Note: the PDK is modified. The flow below ran on IHP SG13G2 with a modified .lib file, in which the cells' delays, pin capacitances and power were randomly rescaled. The results are therefore not those of the original IHP SG13G2. The other PDK files (.lef, .gds, wire RC) are unchanged.

--- src/rtl/muldiv_unit.sv ---
// Iterative RV32M multiply/divide unit: shift-add multiply and restoring divide, one bit per cycle.
// Start/busy/done handshake; divide-by-zero and signed overflow complete on a fast path.
//
// state  | meaning
// IDLE   | waiting for start; accepts a new operation
// CALC   | one multiply or divide iteration per cycle
// FIX    | sign correction and word select, result registered
// DONE   | done pulse for one cycle; may accept the next operation

module muldiv_unit #(
    parameter int XLEN        = 32,
    parameter int CALC_CYCLES = 32
) (
    input  logic            clk,
    input  logic            rst_n,
    input  logic            start,
    input  logic [2:0]      op,
    input  logic [XLEN-1:0] data1,
    input  logic [XLEN-1:0] data2,
    input  logic            flush,
    output logic            busy,
    output logic            done,
    output logic [XLEN-1:0] result
);

    localparam int CW = $clog2(CALC_CYCLES);

    typedef enum logic [1:0] {
        S_IDLE,
        S_CALC,
        S_FIX,
        S_DONE
    } state_t;

    state_t r_state;
    state_t w_next;

    logic [2:0]      r_op;
    logic [XLEN-1:0] r_hi;
    logic [XLEN-1:0] r_lo;
    logic [XLEN-1:0] r_dvs;
    logic [XLEN-1:0] r_result;
    logic            r_sign1;
    logic            r_sign2;
    logic [CW-1:0]   r_cnt;

    logic            w_accept;
    logic            w_is_div;
    logic            w_signed1;
    logic            w_signed2;
    logic            w_neg1;
    logic            w_neg2;
    logic [XLEN-1:0] w_mag1;
    logic [XLEN-1:0] w_mag2;
    logic            w_div_zero;
    logic            w_div_ovf;
    logic            w_special;
    logic [XLEN-1:0] w_special_res;
    logic            w_last;

    assign w_accept  = ((r_state == S_IDLE) || (r_state == S_DONE)) && start && !flush;
    assign w_is_div  = op[2];
    assign w_signed1 = (op == 3'd1) || (op == 3'd2) || (op == 3'd4) || (op == 3'd6);
    assign w_signed2 = (op == 3'd1) || (op == 3'd4) || (op == 3'd6);
    assign w_neg1    = w_signed1 && data1[XLEN-1];
    assign w_neg2    = w_signed2 && data2[XLEN-1];
    assign w_mag1    = w_neg1 ? (~data1 + 1'b1) : data1;
    assign w_mag2    = w_neg2 ? (~data2 + 1'b1) : data2;

    // op[0]=0 marks the signed divide ops (DIV, REM); op[1]=1 marks the remainder ops
    assign w_div_zero = w_is_div && (data2 == '0);
    assign w_div_ovf  = w_is_div && !op[0] && (data1 == {1'b1, {(XLEN-1){1'b0}}}) && (data2 == '1);
    assign w_special  = w_div_zero || w_div_ovf;

    always_comb begin
        w_special_res = '0;
        if (w_div_zero)
            w_special_res = op[1] ? data1 : '1;
        else
            w_special_res = op[1] ? '0 : data1;
    end

    assign w_last = (r_cnt == CW'(CALC_CYCLES - 1));

    always_ff @(posedge clk or negedge rst_n) begin
        if (!rst_n)
            r_state <= S_IDLE;
        else
            r_state <= w_next;
    end

    always_comb begin
        w_next = r_state;
        busy   = 1'b0;
        done   = 1'b0;
        case (r_state)
            S_IDLE: begin
                if (w_accept)
                    w_next = w_special ? S_DONE : S_CALC;
            end
            S_CALC: begin
                busy = 1'b1;
                if (w_last)
                    w_next = S_FIX;
            end
            S_FIX: begin
                busy   = 1'b1;
                w_next = S_DONE;
            end
            S_DONE: begin
                done = 1'b1;
                if (w_accept)
                    w_next = w_special ? S_DONE : S_CALC;
                else
                    w_next = S_IDLE;
            end
            default: w_next = S_IDLE;
        endcase
        if (flush)
            w_next = S_IDLE;
    end

    logic [XLEN:0]     w_mul_sum;
    logic [XLEN:0]     w_rem_sh;
    logic              w_ge;
    logic [XLEN-1:0]   w_rem_sub;
    logic [2*XLEN-1:0] w_prod;
    logic [2*XLEN-1:0] w_prod_s;
    logic [XLEN-1:0]   w_quo;
    logic [XLEN-1:0]   w_rem;
    logic [XLEN-1:0]   w_fix_res;

    // Multiply keeps {hi,lo} as partial product with the multiplier shifting out of lo.
    // Divide keeps the partial remainder in hi and shifts the quotient into lo.
    assign w_mul_sum = {1'b0, r_hi} + (r_lo[0] ? {1'b0, r_dvs} : '0);
    assign w_rem_sh  = {r_hi, r_lo[XLEN-1]};
    assign w_ge      = (w_rem_sh >= {1'b0, r_dvs});
    assign w_rem_sub = w_rem_sh[XLEN-1:0] - r_dvs;

    assign w_prod   = {r_hi, r_lo};
    assign w_prod_s = (r_sign1 ^ r_sign2) ? (~w_prod + 1'b1) : w_prod;
    assign w_quo    = (r_sign1 ^ r_sign2) ? (~r_lo + 1'b1) : r_lo;
    assign w_rem    = r_sign1 ? (~r_hi + 1'b1) : r_hi;

    always_comb begin
        w_fix_res = '0;
        if (r_op[2])
            w_fix_res = r_op[1] ? w_rem : w_quo;
        else if (r_op == 3'd0)
            w_fix_res = w_prod_s[XLEN-1:0];
        else
            w_fix_res = w_prod_s[2*XLEN-1:XLEN];
    end

    always_ff @(posedge clk or negedge rst_n) begin
        if (!rst_n) begin
            r_op     <= '0;
            r_hi     <= '0;
            r_lo     <= '0;
            r_dvs    <= '0;
            r_result <= '0;
            r_sign1  <= 1'b0;
            r_sign2  <= 1'b0;
            r_cnt    <= '0;
        end else if (w_accept) begin
            r_op    <= op;
            r_sign1 <= w_neg1;
            r_sign2 <= w_neg2;
            r_cnt   <= '0;
            r_hi    <= '0;
            r_lo    <= w_is_div ? w_mag1 : w_mag2;
            r_dvs   <= w_is_div ? w_mag2 : w_mag1;
            if (w_special)
                r_result <= w_special_res;
        end else if (r_state == S_CALC && !flush) begin
            r_cnt <= r_cnt + CW'(1);
            if (r_op[2]) begin
                r_hi <= w_ge ? w_rem_sub : w_rem_sh[XLEN-1:0];
                r_lo <= {r_lo[XLEN-2:0], w_ge};
            end else begin
                r_hi <= w_mul_sum[XLEN:1];
                r_lo <= {w_mul_sum[0], r_lo[XLEN-1:1]};
            end
        end else if (r_state == S_FIX && !flush) begin
            r_result <= w_fix_res;
        end
    end

    assign result = r_result;

endmodule

--- config.mk ---
export PLATFORM = ihp-sg13g2
export DESIGN_NAME = muldiv_unit
export DESIGN_NICKNAME = d
export VERILOG_FILES = /design/src/rtl/muldiv_unit.sv
export SDC_FILE = /design/constraint.sdc
export NUM_CORES = 1
export LEC_CHECK = 0
export BUFFER_PORTS_ARGS = -buffer_cell sg13g2_buf_2
export CORE_MARGIN = 25
export CORE_UTILIZATION = 45
export CTS_CLUSTER_DIAMETER = 100
export CTS_CLUSTER_SIZE = 7
export DETAILED_ROUTE_END_ITERATION = 8
export LIB_FILES = /design/modified/sg13g2_stdcell_typ_1p20V_25C.lib
export MAX_ROUTING_LAYER = Metal4
export PLACE_DENSITY_LB_ADDON = 0.15
export SETUP_SLACK_MARGIN = 0.4
export SLEW_MARGIN = 15
export SYNTH_ARGS = -nofsm -noshare
export SYNTH_HDL_FRONTEND = slang
export SYNTH_SLANG_ARGS = --single-unit
--- constraint.sdc ---
create_clock -name clk -period 2.7 [get_ports clk]
set_input_delay 0.54 -clock clk [delete_from_list [all_inputs] [get_ports clk]]
set_output_delay 0.54 -clock clk [all_outputs]
set_load 0.03 [all_outputs]
--- ihp-sg13g2_excerpts/config.mk ---
# Excerpt of ihp-sg13g2/config.mk
# The design's config.mk overrides what is set with ?=.
export DONT_USE_CELLS += \
sg13g2_lgcp_1 \
sg13g2_sighold \
sg13g2_slgcp_1 \
sg13g2_dfrbp_2
export CORE_MARGIN ?= 17.5
export PLACE_DENSITY ?= 0.65
export MIN_ROUTING_LAYER    ?= Metal2
export MAX_ROUTING_LAYER    ?= Metal5
--- ihp-sg13g2_excerpts/tech.lef ---
# Excerpt of ihp-sg13g2/lef/sg13g2_tech.lef
LAYER Metal2
  TYPE ROUTING ;
  DIRECTION VERTICAL ;
  PITCH 0.48 ;
  WIDTH 0.20 ;
END Metal2
LAYER Metal3
  TYPE ROUTING ;
  DIRECTION HORIZONTAL ;
  PITCH 0.42 ;
  WIDTH 0.20 ;
END Metal3
LAYER Metal4
  TYPE ROUTING ;
  DIRECTION VERTICAL ;
  PITCH 0.48 ;
  WIDTH 0.20 ;
END Metal4
LAYER Metal5
  TYPE ROUTING ;
  DIRECTION HORIZONTAL ;
  PITCH 0.42 ;
  WIDTH 0.20 ;
END Metal5
# Excerpt of ihp-sg13g2/lef/sg13g2_stdcell.lef
SITE CoreSite
  CLASS CORE ;
  SIZE 0.48 BY 3.78 ;
END CoreSite
--- ihp-sg13g2_excerpts/setRC.tcl ---
# Excerpt of ihp-sg13g2/setRC.tcl
# kohm/um and pF/um, for estimates until the routed wires are extracted.
set_layer_rc -layer Metal2 -resistance 2.53519E-03 -capacitance 1.69121E-04
set_layer_rc -layer Metal3 -resistance 1.54329E-03 -capacitance 1.82832E-04
set_layer_rc -layer Metal4 -resistance 6.31424E-04 -capacitance 1.66454E-04
set_layer_rc -layer Metal5 -resistance 6.84051E-04 -capacitance 8.57431E-05
set_wire_rc -signal -resistance 2.07259E-03 -capacitance 1.73072E-04
set_wire_rc -clock -resistance 2.48603E-03 -capacitance 1.44812E-04
--- ihp-sg13g2_excerpts/modified/cells.lib ---
/* modified .lib (not the original values) */
/* An excerpt, not the whole library; the values are the modified ones that the flow read. Cells:
   for some kinds of gate, the type with the most total area after synthesis. Some cells of the
   worst setup path after layout are included. Delay tables are given for some arcs of that path,
   cut to the rows and columns near its slews and loads. Of an arc's conditions, only those that set
   its delay on the path are kept. Further tables are examples, with their first few index points
   only. Everything else is left out. */
/* /design/modified/sg13g2_stdcell_typ_1p20V_25C.lib (modified) */
library (sg13g2_stdcell_typ_1p20V_25C) {
  delay_model : table_lookup;
  capacitive_load_unit (1,pf);
  leakage_power_unit : "1pW";
  time_unit : "1ns";
  voltage_unit : "1V";
  input_threshold_pct_fall : 50;
  input_threshold_pct_rise : 50;
  nom_voltage : 1.2;
  output_threshold_pct_fall : 50;
  output_threshold_pct_rise : 50;
  slew_lower_threshold_pct_fall : 20;
  slew_lower_threshold_pct_rise : 20;
  slew_upper_threshold_pct_fall : 80;
  slew_upper_threshold_pct_rise : 80;
  power_lut_template (POWER_7x7ds1) {
    variable_1 : input_transition_time;
    variable_2 : total_output_net_capacitance;
  }
  lu_table_template (TIMING_DELAY_7x7ds1) {
    variable_1 : input_net_transition;
    variable_2 : total_output_net_capacitance;
  }
  power_lut_template (passive_POWER_7x1ds1) {
    variable_1 : input_transition_time;
  }
  cell (sg13g2_a21oi_1) {
    area : 9.072;
    cell_leakage_power : 226.664;
    pin (Y) {
      direction : "output";
      function : "!((A1*A2)+B1)";
      max_capacitance : 0.3;
    }
    pin (A1) {
      direction : "input";
      capacitance : 0.00256183;
    }
    pin (A2) {
      direction : "input";
      capacitance : 0.00259207;
    }
    pin (B1) {
      direction : "input";
      capacitance : 0.00244655;
    }
  }
  cell (sg13g2_a221oi_1) {
    area : 14.5152;
    pin (Y) {
      direction : "output";
      function : "!((A1*A2)+(B1*B2)+C1)";
      max_capacitance : 0.3;
      timing () {
        related_pin : "A2";
        timing_sense : negative_unate;
        timing_type : combinational;
        when : "(A1 * B1 * !B2 * !C1)";
        cell_rise (TIMING_DELAY_7x7ds1) {
          index_1 ("0.0186, 0.0966");
          index_2 ("0.0234, 0.039, 0.0648");
          values ( \
            "0.232344, 0.332522, 0.497965", \
            "0.255356, 0.355685, 0.521524" \
          );
        }
      }
    }
    pin (A1) {
      direction : "input";
      capacitance : 0.00252157;
    }
    pin (A2) {
      direction : "input";
      capacitance : 0.0025521;
    }
    pin (B1) {
      direction : "input";
      capacitance : 0.00248585;
    }
    pin (B2) {
      direction : "input";
      capacitance : 0.0025675;
    }
    pin (C1) {
      direction : "input";
      capacitance : 0.00242752;
    }
  }
  cell (sg13g2_and2_1) {
    area : 9.072;
    cell_leakage_power : 195.406;
    pin (X) {
      direction : "output";
      function : "(A*B)";
      max_capacitance : 0.3;
      timing () {
        related_pin : "A";
        timing_sense : positive_unate;
        timing_type : combinational;
        cell_rise (TIMING_DELAY_7x7ds1) {
          index_1 ("0.0186, 0.0966, 0.174");
          index_2 ("0.001, 0.0234, 0.039");
          values ( \
            "0.0616567, 0.125626, 0.16627", \
            "0.0915931, 0.156468, 0.197041", \
            "0.111238, 0.176881, 0.217665" \
          );
        }
      }
    }
    pin (A) {
      direction : "input";
      capacitance : 0.00287309;
    }
    pin (B) {
      direction : "input";
      capacitance : 0.00286582;
    }
  }
  cell (sg13g2_buf_1) {
    area : 7.2576;
    cell_leakage_power : 199.674;
    pin (X) {
      direction : "output";
      function : "A";
      max_capacitance : 0.3;
    }
    pin (A) {
      direction : "input";
      capacitance : 0.00174281;
    }
  }
  cell (sg13g2_buf_2) {
    area : 9.072;
    pin (X) {
      direction : "output";
      function : "A";
      max_capacitance : 0.6;
      timing () {
        related_pin : "A";
        timing_sense : positive_unate;
        timing_type : combinational;
        cell_fall (TIMING_DELAY_7x7ds1) {
          index_1 ("0.0186, 0.0966");
          index_2 ("0.001, 0.0468, 0.078");
          values ( \
            "0.0470067, 0.0943774, 0.121434", \
            "0.0749431, 0.123315, 0.150436" \
          );
        }
      }
    }
    pin (A) {
      direction : "input";
      capacitance : 0.00201683;
    }
  }
  cell (sg13g2_dfrbpq_1) {
    area : 48.9888;
    cell_leakage_power : 1056.77;
    pin (Q) {
      direction : "output";
      function : "IQ";
      max_capacitance : 0.3;
      timing () {
        related_pin : "CLK";
        timing_sense : non_unate;
        timing_type : rising_edge;
        cell_fall (TIMING_DELAY_7x7ds1) {
          index_1 ("0.0186, 0.0966, 0.174");
          index_2 ("0.0234, 0.039");
          values ( \
            "0.140109, 0.1633", \
            "0.165392, 0.188674", \
            "0.182312, 0.205569" \
          );
        }
      }
    }
    pin (CLK) {
      direction : "input";
      capacitance : 0.00312974;
      internal_power () {
        rise_power (passive_POWER_7x1ds1) {
          index_1 ("0.0186, 0.0966, 0.174");
          values ( \
            "0.0193319, 0.0186559, 0.0187021" \
          );
        }
      }
    }
    pin (D) {
      direction : "input";
      capacitance : 0.00160417;
    }
    pin (RESET_B) {
      direction : "input";
      capacitance : 0.00574793;
    }
    ff (IQ,IQN) {
      clear : "RESET_B'";
      clocked_on : "CLK";
      next_state : "D";
    }
  }
  cell (sg13g2_inv_1) {
    area : 5.4432;
    cell_leakage_power : 79.384;
    pin (Y) {
      direction : "output";
      function : "!(A)";
      max_capacitance : 0.3;
      timing () {
        related_pin : "A";
        timing_sense : negative_unate;
        timing_type : combinational;
        cell_rise (TIMING_DELAY_7x7ds1) {
          index_1 ("0.0186, 0.0966");
          index_2 ("0.001, 0.0234, 0.039");
          values ( \
            "0.0207703, 0.0857459, 0.129418", \
            "0.0402317, 0.128653, 0.174065" \
          );
        }
      }
    }
    pin (A) {
      direction : "input";
      capacitance : 0.00272408;
    }
  }
  cell (sg13g2_mux2_1) {
    area : 18.144;
    cell_leakage_power : 433.557;
    pin (X) {
      direction : "output";
      function : "(!S*A0)+(S*A1)";
      max_capacitance : 0.3;
      timing () {
        related_pin : "A0";
        timing_sense : positive_unate;
        timing_type : combinational;
        cell_rise (TIMING_DELAY_7x7ds1) {
          index_1 ("0.0186, 0.0966");
          index_2 ("0.001, 0.0234");
          values ( \
            "0.068431, 0.1296", \
            "0.0991918, 0.160649" \
          );
        }
      }
    }
    pin (A0) {
      direction : "input";
      capacitance : 0.00311422;
    }
    pin (A1) {
      direction : "input";
      capacitance : 0.00323076;
    }
    pin (S) {
      direction : "input";
      capacitance : 0.00565635;
    }
  }
  cell (sg13g2_nand2_1) {
    area : 7.2576;
    cell_leakage_power : 112.119;
    pin (Y) {
      direction : "output";
      function : "!(A*B)";
      max_capacitance : 0.3;
    }
    pin (A) {
      direction : "input";
      capacitance : 0.00328996;
    }
    pin (B) {
      direction : "input";
      capacitance : 0.00339506;
    }
  }
  cell (sg13g2_nand4_1) {
    area : 10.8864;
    pin (Y) {
      direction : "output";
      function : "!(A*B*C*D)";
      max_capacitance : 0.3;
      timing () {
        related_pin : "C";
        timing_sense : negative_unate;
        timing_type : combinational;
        cell_fall (TIMING_DELAY_7x7ds1) {
          index_1 ("0.174, 0.3294");
          index_2 ("0.001, 0.0234");
          values ( \
            "0.101893, 0.259931", \
            "0.123867, 0.298793" \
          );
        }
      }
    }
    pin (A) {
      direction : "input";
      capacitance : 0.00327297;
    }
    pin (B) {
      direction : "input";
      capacitance : 0.00343179;
    }
    pin (C) {
      direction : "input";
      capacitance : 0.00345314;
    }
    pin (D) {
      direction : "input";
      capacitance : 0.00341925;
    }
  }
  cell (sg13g2_nor2_1) {
    area : 7.2576;
    cell_leakage_power : 131.848;
    pin (Y) {
      direction : "output";
      function : "!(A+B)";
      max_capacitance : 0.3;
    }
    pin (A) {
      direction : "input";
      capacitance : 0.00273661;
    }
    pin (B) {
      direction : "input";
      capacitance : 0.00262715;
    }
  }
  cell (sg13g2_nor4_2) {
    area : 21.7728;
    pin (Y) {
      direction : "output";
      function : "!(A+B+C+D)";
      max_capacitance : 0.6;
      timing () {
        related_pin : "B";
        timing_sense : negative_unate;
        timing_type : combinational;
        cell_rise (TIMING_DELAY_7x7ds1) {
          index_1 ("0.0186, 0.0966");
          index_2 ("0.001, 0.0468");
          values ( \
            "0.0925697, 0.331652", \
            "0.114642, 0.35488" \
          );
        }
      }
    }
    pin (A) {
      direction : "input";
      capacitance : 0.00518299;
    }
    pin (B) {
      direction : "input";
      capacitance : 0.00514544;
    }
    pin (C) {
      direction : "input";
      capacitance : 0.00510485;
    }
    pin (D) {
      direction : "input";
      capacitance : 0.00498057;
    }
  }
  cell (sg13g2_o21ai_1) {
    area : 9.072;
    cell_leakage_power : 214.022;
    pin (Y) {
      direction : "output";
      function : "!((A1+A2)*B1)";
      max_capacitance : 0.3;
      timing () {
        related_pin : "A2";
        timing_sense : negative_unate;
        timing_type : combinational;
        cell_rise (TIMING_DELAY_7x7ds1) {
          index_1 ("0.0966, 0.174, 0.3294");
          index_2 ("0.001, 0.0234");
          values ( \
            "0.0465856, 0.133556", \
            "0.0575273, 0.152001", \
            "0.0733128, 0.186291" \
          );
        }
      }
      internal_power () {
        related_pin : "B1";
        rise_power (POWER_7x7ds1) {
          index_1 ("0.0186, 0.0966, 0.174");
          index_2 ("0.001, 0.0234, 0.039");
          values ( \
            "0.00312431, 0.00407176, 0.00405769", \
            "0.00284137, 0.00363633, 0.00370822", \
            "0.00311492, 0.00336946, 0.00362101" \
          );
        }
      }
    }
    pin (A1) {
      direction : "input";
      capacitance : 0.00269724;
    }
    pin (A2) {
      direction : "input";
      capacitance : 0.00267248;
    }
    pin (B1) {
      direction : "input";
      capacitance : 0.0025677;
    }
  }
  cell (sg13g2_or2_1) {
    area : 9.072;
    cell_leakage_power : 240.131;
    pin (X) {
      direction : "output";
      function : "(A+B)";
      max_capacitance : 0.3;
    }
    pin (A) {
      direction : "input";
      capacitance : 0.00271563;
    }
    pin (B) {
      direction : "input";
      capacitance : 0.00252683;
    }
  }
  cell (sg13g2_or4_1) {
    area : 14.5152;
    pin (X) {
      direction : "output";
      function : "(A+B+C+D)";
      max_capacitance : 0.3;
      timing () {
        related_pin : "B";
        timing_sense : positive_unate;
        timing_type : combinational;
        cell_fall (TIMING_DELAY_7x7ds1) {
          index_1 ("0.0186, 0.0966");
          index_2 ("0.001, 0.0234");
          values ( \
            "0.132367, 0.195828", \
            "0.151731, 0.215307" \
          );
        }
      }
    }
    pin (A) {
      direction : "input";
      capacitance : 0.00284664;
    }
    pin (B) {
      direction : "input";
      capacitance : 0.00274687;
    }
    pin (C) {
      direction : "input";
      capacitance : 0.00271083;
    }
    pin (D) {
      direction : "input";
      capacitance : 0.00262052;
    }
  }
  cell (sg13g2_xnor2_1) {
    area : 14.5152;
    cell_leakage_power : 245.406;
    pin (Y) {
      direction : "output";
      function : "!(A^B)";
      max_capacitance : 0.3;
      timing () {
        related_pin : "B";
        timing_sense : positive_unate;
        timing_type : combinational;
        when : "A";
        cell_fall (TIMING_DELAY_7x7ds1) {
          index_1 ("0.0186, 0.0966");
          index_2 ("0.001, 0.0234");
          values ( \
            "0.0568325, 0.12892", \
            "0.0821268, 0.156121" \
          );
        }
      }
      internal_power () {
        related_pin : "B";
        rise_power (POWER_7x7ds1) {
          index_1 ("0.0186, 0.0966, 0.174");
          index_2 ("0.001, 0.0234, 0.039");
          values ( \
            "0.0129661, 0.0129122, 0.012618", \
            "0.0124165, 0.0126734, 0.012611", \
            "0.0124256, 0.0126962, 0.0126065" \
          );
        }
      }
    }
    pin (A) {
      direction : "input";
      capacitance : 0.00635262;
    }
    pin (B) {
      direction : "input";
      capacitance : 0.00574979;
    }
  }
}
The following results are with the modified .lib, not the original.
# --- Use of the excerpt's cells after synthesis ---
synth_cells_by_type:
  columns: ["lib_cell", "count", "total_area_um2"]
  rows:
  - ["dfrbpq_1", 140, 6858.4]
  - ["o21ai_1", 333, 3021.0]
  - ["xnor2_1", 200, 2903.0]
  - ["buf_1", 329, 2387.8]
  - ["a21oi_1", 245, 2222.6]
  - ["nand2_1", 293, 2126.5]
  - ["nor2_1", 220, 1596.7]
  - ["mux2_1", 53, 961.6]
  - ["a221oi_1", 41, 595.1]
  - ["inv_1", 86, 468.1]
  - ["and2_1", 47, 426.4]
  - ["nand4_1", 36, 391.9]
  - ["buf_2", 23, 208.7]
  - ["or2_1", 21, 190.5]
  - ["nor4_2", 6, 130.6]
  - ["or4_1", 9, 130.6]
  - ["other types (20)", 494, 5590.1]
  - ["all cells", 2576, 30209.7]

# --- Slew, load and delay along the final worst setup path ---
# With extracted wires. A load is pins plus wire; the timer also models wire resistance, so a delay can differ from the table's value at that load.
layout_launch:
  path_type: "reg2reg"
  launch_clock_arrival_ns: 0.2564
layout_arcs:
  columns: ["lib_cell", "arc", "edges", "input_wire_delay_ns", "input_slew_ns", "fanout", "load_pF", "arc_delay_ns", "t_out_ns"]
  rows:
  - ["dfrbpq_1", "CLK to Q", "rise to fall", 0.0000, 0.0188, 6, 0.0359, 0.1584, 0.4148]
  - ["nor4_2", "B to Y", "fall to rise", 0.0007, 0.0772, 4, 0.0176, 0.1957, 0.6112]
  - ["nand4_1", "C to Y", "rise to fall", 0.0002, 0.1759, 1, 0.0027, 0.1140, 0.7255]
  - ["buf_2", "A to X", "fall to fall", 0.0000, 0.0665, 2, 0.0246, 0.0882, 0.8137]
  - ["or4_1", "B to X", "fall to fall", 0.0014, 0.0388, 3, 0.0186, 0.1871, 1.0021]
  - ["nor3_1", "C to Y", "fall to rise", 0.0004, 0.0693, 2, 0.0112, 0.1424, 1.1449]
  - ["nand2b_1", "B to Y", "rise to fall", 0.0001, 0.1520, 3, 0.0137, 0.1152, 1.2602]
  - ["nor3_1", "C to Y", "fall to rise", 0.0001, 0.0860, 3, 0.0197, 0.2150, 1.4753]
  - ["nor2b_2", "B_N to Y", "rise to rise", 0.0004, 0.2398, 8, 0.0443, 0.2489, 1.7246]
  - ["a21oi_1", "A1 to Y", "rise to fall", 0.0019, 0.1910, 1, 0.0065, 0.0888, 1.8154]
  - ["xnor2_1", "B to Y", "fall to fall", 0.0001, 0.0611, 1, 0.0038, 0.0797, 1.8951]
  - ["a221oi_1", "A2 to Y", "fall to rise", 0.0000, 0.0429, 1, 0.0249, 0.2485, 2.1436]
  - ["nor2_1", "A to Y", "rise to fall", 0.0010, 0.2650, 1, 0.0225, 0.1607, 2.3054]
  - ["o21ai_1", "A2 to Y", "fall to rise", 0.0009, 0.1194, 1, 0.0025, 0.0558, 2.3622]
layout_path_end:
  arrival_ns: 2.3622
  required_ns: 2.8795
  path_slack_ns: 0.5173

The following results are with the modified .lib, not the original.
==> impl_metrics.env <==
export IMPL_critPathMaxFanout=8
export IMPL_relSlewSlack_pct=81.30
export IMPL_status="complete, but fails checks"
export IMPL_cts_root_buffer="buf_8"
export IMPL_ant_nets=0
export IMPL_setup_violations=0
export IMPL_cp_start_kind="register"
export IMPL_tapCellCount=0
export IMPL_start_util_pct=45.51
export IMPL_fillCellCount=4193
export IMPL_r2r_setup_slack_ns=0.52
export IMPL_dr_pass1_iters=5
export IMPL_power_density_nw_per_um2=533.5
export IMPL_end_kind="register"
export IMPL_synth_top_area_share_pct=22.70
export IMPL_tightest_slew_ns=0.4689
export IMPL_grt_overflow_total=0
export IMPL_grt_pass1_wl_mm=120.4
export IMPL_io_pins=105
export IMPL_final_common_cell="o21ai_1"
export IMPL_die_w_um=309.1
export IMPL_drive_above_1_share_pct=7.127
export IMPL_ys_warn_count=1
export IMPL_grt_max_degree=17
export IMPL_postSynthCellCount=2576
export IMPL_p_leak_nw=2984
export IMPL_worstPathRequired_ns=2.88
export IMPL_clock_skew_final_ns=0.009170
export IMPL_cts_buffers_inserted=49
export IMPL_clock_latency_ns=0.26
export IMPL_slowest_delay_ns=0.25
export IMPL_timing_worst_setup_path_type="reg2reg"
export IMPL_ys_types=36
export IMPL_timing_fmax_mhz=458.2
export IMPL_ys_ff_latch=140
export IMPL_track_usage_pct=14.99
export IMPL_synth_nets=2647
export IMPL_clockBufferDepth=3
export IMPL_cts_htree_levels=5
export IMPL_violations="max-fanout violations"
export IMPL_multi_input_area_um2=19960
export IMPL_drt_iter0_drc=1275
export IMPL_seqCellArea_um2=6858
export IMPL_fp_dieH_um=309.1
export IMPL_cap_violations=0
export IMPL_area_growth_pct=5.844
export IMPL_crit_top_cell="nor3_1"
export IMPL_critPathSlowestCell="nor2b_2"
export IMPL_setup_ws_ns=0.5173
export IMPL_dp_slack_ns=0.1811
export IMPL_path_buf_inv=1
export IMPL_layout_common_cells="o21ai_1 (333), nand2_1 (293), buf_1 (272)"
export IMPL_dpl_cell_count=2587
export IMPL_diodes=0
export IMPL_setup_tns_ns=0
export IMPL_peakVddDrop_uv=10380
export IMPL_worst_endpoint_arrival_ns=2.36
export IMPL_synth_area_leaders="dfrbpq_1 (23%), o21ai_1 (10%), xnor2_1 (9.6%), buf_1 (7.9%), a21oi_1 (7.4%)"
export IMPL_ys_seq_area_share_pct=22.70
export IMPL_path_delay_family="simple AND/OR/NAND/NOR gates"
export IMPL_final_core_util_pct=48.17
export IMPL_fin_crit_ns=2.183
export IMPL_dieArea_um2=95550
export IMPL_syn_area_um2=30210
export IMPL_crit_chain="nor4_2, nand4_1, buf_2, or4_1, nor3_1, nand2b_1, nor3_1, nor2b_2, a21oi_1, xnor2_1, a221oi_1, nor2_1, o21ai_1"
export IMPL_clock_sinks=140
export IMPL_drc=0
export IMPL_finalMaxSlewViolations=0
export IMPL_final_nets=2713
export IMPL_drt_wl_total_mm=79.58
export IMPL_wl_per_cell_um=30.01
export IMPL_vias=17660
export IMPL_clkSlewWorstSetupHoldPaths_ns=0.02
export IMPL_hpwl_mm=65.25
export IMPL_routed_via_density=6.659
export IMPL_cts_tree="done"
export IMPL_core_area_um2=66380
export IMPL_finalHoldViolCount=0
export IMPL_port_buffers=104
export IMPL_grt_setup_unrepaired="true"
export IMPL_fin_crit_sh_pct=80.84
export IMPL_hold_path_class="reg2reg"
export IMPL_grt_pass1_vias=17340
export IMPL_synth_area_per_cell_um2=11.73
export IMPL_drv_fanout=1
export IMPL_antenna_found_initial=0
export IMPL_synth_area_leader_cell="dfrbpq_1"
export IMPL_core_rowCount=68
export IMPL_final_cells=2652
export IMPL_gp_congestion=0.6587
==> power breakdown <==
part	switching (mW)	internal, mW
sequential	0.421	5.92
clock	0.818	3.27
combinational	3.28	3.35
==> worst min-delay path, delay by kind of cell, from the launching register on <==
| family | cells | cell delay (ns) |
|---|---|---|
| DFF | 1 | 0.11 |
| and+or+nand+nor | 1 | 0.03 |
| AOI/OAI and AO/OA | 1 | 0.02 |
==> kinds of logic (layout without fill, tap and decap cells) <==
group / count (synthesis) / count (layout) / share of synthesized area [%]
buf+inv: 457 / 533 / 11.28
flops: 140 / 140 / 22.70
mux: 54 / 54 / 3.309
compound gates: 718 / 718 / 23.19
simple gates: 929 / 929 / 26.16
xor+xnor: 278 / 278 / 13.36
==> synth_stat cells (all sizes together) <==
master  number
nand3b       7
nor4        25
mux2        53
inv         86
and3        12
and2        47
nor2b       47
dfrbpq     140
nor3        78
xor2        78
or3          9
a221oi      41
xnor2      200
nand4       36
or4          9
and4        11
buf        371
mux4         1
a22oi       50
a21oi      246
nand2b      31
a21o        48
nand2      293
nor2       221
or2         21
o21ai      333
nand3       82
==> area by class of cell <==
type	instances	share of cell area (%)
multi-input cells	1979	62.43
repair buffers	386	9.408
inverters	86	1.464
clock buffers	61	5.249
flip-flops and latches	140	21.45
==> sequential cells by signal, indices dropped and copies added, names as in the netlist <==
register	flops
r_cnt	5
r_dvs	32
r_hi	32
r_lo	32
r_op	3
r_sign1	1
r_sign2	1
r_state	2
result	32
==> per-layer routing <==
metal	global-route usage (%)	vias to the layer above	wire length [um]
Metal4	0.1305	0	3680
Metal2	25.12	8191	37350
Metal3	18.73	592	38560
Metal1	-	8876	-
Metal5	-	-	0
==> stage by stage <==
step	power [mW]	hold slack, ns	area [um2]
3_3_place_gp	12.82	0.1799	30250
4_1_cts	16.99	0.1830	31930
3_5_place_dp	12.89	0.1802	30250
6_report	17.06	0.1811	31980
2_1_floorplan	11.64	0.2159	30210
5_1_grt	17.82	0.1918	31980
==> path summary, 6_finish.rpt <==
kind | endpoint | startpoint | depth (start not counted)
setup / recovery | result[8] | r_lo[3] | 13
hold / removal | result[26] | result[26] | 2
setup reg to reg | result[8] | r_lo[3] | 13
hold reg to reg | result[26] | result[26] | 2
max in group asynchronous | r_hi[5] | rst_n | 4
min in group asynchronous | result[17] | rst_n | 2
==> repair_timing <==
action                                  in CTS  in global routing
hold endpoints to repair                     0                  0
endpoints found under the setup margin       1                 37
setup buffers                                0                  4
pin swaps                                    0                  3
resized for setup                            1                  2
hold buffers                                 0                  0
No activity file was read; power rests on OpenSTA's default activity.
